<file path="src/rtl/inj_pulse_seq.sv">
// Injection pulse sequencer: delayed burst of programmable-width/period pulses on INJ.
// Optional hit counting is enabled by defining INJ_HIT_COUNT_EN.
module inj_pulse_seq #(
    parameter int unsigned CW = 16,
    parameter int unsigned NW = 16
) (
    input  logic          CLK,
    input  logic          RST,
    input  logic          START,
    input  logic          ABORT,
    input  logic [CW-1:0] DELAY,
    input  logic [CW-1:0] WIDTH,
    input  logic [CW-1:0] PERIOD,
    input  logic [NW-1:0] COUNT,
    input  logic          HIT,
    output logic          INJ,
    output logic          BUSY,
    output logic          DONE,
    output logic [NW-1:0] PULSE_CNT,
    output logic [NW-1:0] HIT_CNT
);

    typedef enum logic [1:0] {IDLE, DLY, HIGH, LOW} state_t;

    state_t        state_q, state_d;
    logic [CW-1:0] tmr_q, tmr_d;
    logic [CW-1:0] w_q, w_d;
    logic [CW-1:0] l_q, l_d;
    logic [NW-1:0] tgt_q, tgt_d;
    logic [NW-1:0] pcnt_q, pcnt_d;
    logic          inj_q, inj_d;
    logic          busy_q, busy_d;
    logic          done_q, done_d;

    logic          start_go;
    logic [CW-1:0] w_in;
    logic [CW:0]   l_diff;
    logic [CW-1:0] l_in;
    logic [NW-1:0] pcnt_inc;

    assign start_go = (state_q == IDLE) && START && !ABORT;
    assign w_in     = (WIDTH == '0) ? CW'(1) : WIDTH;
    // Extra bit catches PERIOD < W; underflow or zero both clamp the low phase to 1
    assign l_diff   = {1'b0, PERIOD} - {1'b0, w_in};
    assign l_in     = (l_diff[CW] || (l_diff[CW-1:0] == '0)) ? CW'(1) : l_diff[CW-1:0];
    assign pcnt_inc = (pcnt_q == '1) ? pcnt_q : pcnt_q + NW'(1);

    always_ff @(posedge CLK) begin
        if (RST) begin
            state_q <= IDLE;
            tmr_q   <= '0;
            w_q     <= '0;
            l_q     <= '0;
            tgt_q   <= '0;
            pcnt_q  <= '0;
            inj_q   <= 1'b0;
            busy_q  <= 1'b0;
            done_q  <= 1'b0;
        end else begin
            state_q <= state_d;
            tmr_q   <= tmr_d;
            w_q     <= w_d;
            l_q     <= l_d;
            tgt_q   <= tgt_d;
            pcnt_q  <= pcnt_d;
            inj_q   <= inj_d;
            busy_q  <= busy_d;
            done_q  <= done_d;
        end
    end

    always_comb begin
        state_d = state_q;
        tmr_d   = tmr_q;
        w_d     = w_q;
        l_d     = l_q;
        tgt_d   = tgt_q;
        pcnt_d  = pcnt_q;
        if (state_q != IDLE && ABORT) begin
            state_d = IDLE;
        end else begin
            case (state_q)
                IDLE: begin
                    if (start_go) begin
                        state_d = DLY;
                        tmr_d   = DELAY;
                        w_d     = w_in;
                        l_d     = l_in;
                        tgt_d   = COUNT;
                        pcnt_d  = '0;
                    end
                end
                DLY: begin
                    if (tmr_q == '0) begin
                        state_d = HIGH;
                        tmr_d   = w_q - CW'(1);
                        pcnt_d  = pcnt_inc;
                    end else begin
                        tmr_d = tmr_q - CW'(1);
                    end
                end
                HIGH: begin
                    if (tmr_q == '0) begin
                        state_d = LOW;
                        tmr_d   = l_q - CW'(1);
                    end else begin
                        tmr_d = tmr_q - CW'(1);
                    end
                end
                LOW: begin
                    if (tmr_q == '0) begin
                        if (tgt_q != '0 && pcnt_q == tgt_q) begin
                            state_d = IDLE;
                        end else begin
                            state_d = HIGH;
                            tmr_d   = w_q - CW'(1);
                            pcnt_d  = pcnt_inc;
                        end
                    end else begin
                        tmr_d = tmr_q - CW'(1);
                    end
                end
                default: state_d = IDLE;
            endcase
        end
    end

    // Outputs are registered from the next state so INJ comes straight off a flop
    always_comb begin
        inj_d  = (state_d == HIGH);
        busy_d = (state_d != IDLE);
        done_d = (state_q == LOW) && (state_d == IDLE) && !ABORT;
    end

    assign INJ       = inj_q;
    assign BUSY      = busy_q;
    assign DONE      = done_q;
    assign PULSE_CNT = pcnt_q;

`ifdef INJ_HIT_COUNT_EN
    logic [2:0]    hit_sync_q;
    logic [NW-1:0] hit_cnt_q, hit_cnt_d;

    always_comb begin
        hit_cnt_d = hit_cnt_q;
        if (start_go) begin
            hit_cnt_d = '0;
        end else if (hit_sync_q[1] && !hit_sync_q[2] &&
                     (state_q == HIGH || state_q == LOW) && hit_cnt_q != '1) begin
            hit_cnt_d = hit_cnt_q + NW'(1);
        end
    end

    always_ff @(posedge CLK) begin
        if (RST) begin
            hit_sync_q <= '0;
            hit_cnt_q  <= '0;
        end else begin
            hit_sync_q <= {hit_sync_q[1:0], HIT};
            hit_cnt_q  <= hit_cnt_d;
        end
    end

    assign HIT_CNT = hit_cnt_q;
`else
    logic unused_hit;
    assign unused_hit = HIT;
    assign HIT_CNT    = '0;
`endif

endmodule

</file>
<file path="config.mk">
export PLATFORM = ihp-sg13g2
export DESIGN_NAME = inj_pulse_seq
export DESIGN_NICKNAME = d
export VERILOG_FILES = /design/src/rtl/inj_pulse_seq.sv
export SDC_FILE = /design/constraint.sdc
export NUM_CORES = 1
export LEC_CHECK = 0
export BUFFER_PORTS_ARGS = -buffer_cell sg13g2_buf_2
export CORE_ASPECT_RATIO = 0.7
export CORE_MARGIN = 18
export CORE_UTILIZATION = 55
export DETAILED_ROUTE_END_ITERATION = 10
export PLACE_DENSITY = 0.78
export REMOVE_ABC_BUFFERS = 1
export SYNTH_ARGS = -nofsm -noshare
export SYNTH_HDL_FRONTEND = slang
export SYNTH_SLANG_ARGS = --single-unit
</file>
<file path="constraint.sdc">
create_clock -name CLK -period 2.6 [get_ports CLK]
set_clock_uncertainty 0.15 [all_clocks]
set_input_delay 0.52 -clock CLK [delete_from_list [all_inputs] [get_ports CLK]]
set_output_delay 0.52 -clock CLK [all_outputs]
set_load 0.005 [all_outputs]
</file>
==> impl_metrics.tcl <==
set metrics [dict create \
    outcome "complete, but fails checks" \
    violations "max-fanout violations" \
    ys_types 38 \
    area_delta_synth_final_pct 18.7 \
    drc 0 \
    ctsHoldBuffers 0 \
    seq_area_frac_synth_pct 36.3 \
    worst_pin_slew_ps 431 \
    tritoncts "done" \
    multiInputGateArea_sq_um 6390 \
    cts_inserted_buffers 17 \
    grt-ovfl-total 0 \
    core-area_sq_um 20200 \
    cp_slowest_stage_delay_ps 270 \
    syn_area_per_cell_sq_um 13.5 \
    placed_area_sq_um 12800 \
    root_buffer "buf_8" \
    grt_use_metal3_pct 18.8 \
    finalNetCount 1123 \
    fin_tns_setup_ps 0 \
    setup_viol 0 \
    ant_nets 0 \
    drt_iter0_drc 314 \
    drtPass1Iterations 4 \
    h-tree-depth 4 \
    power_density_nw_per_um2 285 \
    dieArea_sq_um 32700 \
    busiest_layer "Metal2" \
    required_ps 2620 \
    drive_gt1_share_pct 11.1 \
    die_y_microns 157 \
    vias 6119 \
    drv_fanout 1 \
    min_path_type "register to register" \
    synth_top_cells_by_count "nand2_1 (125), o21ai_1 (90), dfrbpq_1 (85)" \
    drv_slew 0 \
    totalWireLength_mm 25.5 \
    clock_latency_ps 300 \
    grt_pass1_vias 6366 \
    ir_worst_vdd_v 0.00481 \
    fin_ws_ps 156 \
    fmax_mhz 409 \
    final_area_sq_um 13600 \
    post-route-period-util_pct 94.0 \
    path_cells "or4_1 -> or4_1 -> nor4_2 -> nor2b_2 -> nand2_1 -> a221oi_1 -> or3_2 -> buf_1 -> o21ai_1 -> a22oi_1 -> nor2_1" \
    gr-usage-metal4_pct 0 \
    critical_path.top_delay_family "simple AND/OR/NAND/NOR gates" \
    pin_count 104 \
    cap_viol_max_count 0 \
    n_antenna_cell 0 \
    dr_wl_metal4_microns 624 \
    cp_slowest_cell "a221oi_1" \
    nFillCells 1093 \
    synthFlopType "dfrbpq_1" \
    syn_inst 852 \
    synth_area_sq_um 11500 \
    track_usage_pct 10.5 \
    crit_fanout 8 \
    dr_wl_metal3_mm 12.5 \
    dpl.hpwl_mm 20.7 \
    synth_seq_cells 85 \
    grtUsagemetal2_pct 23.7 \
    crit_type "register to register" \
    dp_slack_ps -43.4 \
    clkSinkCount 85 \
    wirelength_metal2_mm 12.3 \
    final_core_util_pct 67.5 \
    end_kind "register" \
    yosys-top-cells-area "dfrbpq_1 (36%), nand2_1 (7.9%), o21ai_1 (7.1%)" \
    floorplan.rows 31 \
    post_drt_wl_per_cell_microns 24.0 \
    p_leak_nw 470 \
    place.gp.congestion 0.503 \
    seqCellArea_sq_um 4160 \
    crit_arrival_ps 2470 \
    start_util_pct 56.8 \
    detail_route.vias_per_cell 5.76 \
    synth_top_area_share_pct 36.3 \
    io_buffer_count 86 \
    grt_start_max_net_pins 17 \
    final_hold_viol_count 0 \
    period_minus_slack_ps 2440 \
    grt_setup_unrepaired "false" \
    finalPower_w 0.00389 \
    cp-start-kind "register" \
    grt_pass1_wl_mm 39.8 \
    clock_path_buffers 2 \
    yosys_warnings 1 \
    yosysTopAreaCell "dfrbpq_1" \
    nWellTaps 0 \
    yosysMostFrequentCell "nand2_1" \
    crit_top_cell "or4_1" \
    antenna_found_initial 0 \
    die_w_microns 209 \
    crit_buf_inv 1 \
    clkTransAtPathRegs_ps 30 \
    slew_headroom_pct 82.8 \
]
## final cells by class
class                      instances  area share, %
clock buffer                      17           5.50
clock inverter                    11          0.440
inverter                          21          0.839
multi-input combinational        660           46.9
sequential                        85           30.6
tie                              101           5.38
timing repair buffer             168           10.4
## timing repair
action / CTS / global route
resized for setup: 0 / 1
setup buffers: 0 / 1
setup endpoints to repair: 0 / 9
## logic make-up after synthesis
kind of cell,after synthesis,synth area share (%)
buffers and inverters,105,7.91
AND/OR/NAND/NOR,385,29.5
AO/OA/AOI/OAI,205,17.2
flip-flops,85,36.3
XOR/XNOR,67,8.48
other,2,0.127
multiplexers,3,0.474
## path summary, 6_finish.rpt
check,from,to,slack (ps),cells after the start
worst max-delay path,tmr_q[0]$_SDFFE_PP0P_,tmr_q[5]$_SDFFE_PP0P_,160,11
worst min-delay path,l_q[15]$_SDFFE_PP0P_,l_q[15]$_SDFFE_PP0P_,150,2
worst max register to register,tmr_q[0]$_SDFFE_PP0P_,tmr_q[5]$_SDFFE_PP0P_,160,11
worst min register to register,l_q[15]$_SDFFE_PP0P_,l_q[15]$_SDFFE_PP0P_,150,2
## per-stage QoR
stage,hold slack (ps),instances
finish,150,1063
global route,176,1063
CTS,152,1062
detailed placement,143,1034
global placement,144,1034
floorplan,126,867
## worst reg2reg max path: cells and delay by family, from the launching register on
family	cells	stage delay, ps
compound gates	3	440
buf+inv	1	180
simple gates	7	1330
flops	1	230
## cells in the final DEF, fill, tap and decap left out, drive strengths merged, types with 32 or more instances in the layout
cell,n
dfrbpq,85
xnor2,40
nor2,64
nand2,125
inv,32
nand2b,32
tiehi,85
buf,185
o21ai,90
a21oi,79
## registers in the layout (all words and copies together) (netlist names)
| register | flops |
|---|---|
| DONE | 1 |
| state_q | 2 |
| PULSE_CNT | 16 |
| BUSY | 1 |
| INJ | 1 |
| w_q | 16 |
| tgt_q | 16 |
| l_q | 16 |
| tmr_q | 16 |
## report_power, final
part / internal, W / switching, W
Combinational: 0.000262 / 0.000367
Clock: 0.000933 / 0.000432
Sequential: 0.00185 / 0.0000415
Total: 0.00304 / 0.000841
## per-layer routing
metal   vias up  part of all wire [%]
Metal1     3284                     -
Metal4        2                   2.5
Metal5        -                  0.17
Metal2     2687                    48
Metal3      146                    49
No activity file was read; power rests on OpenSTA's default activity.
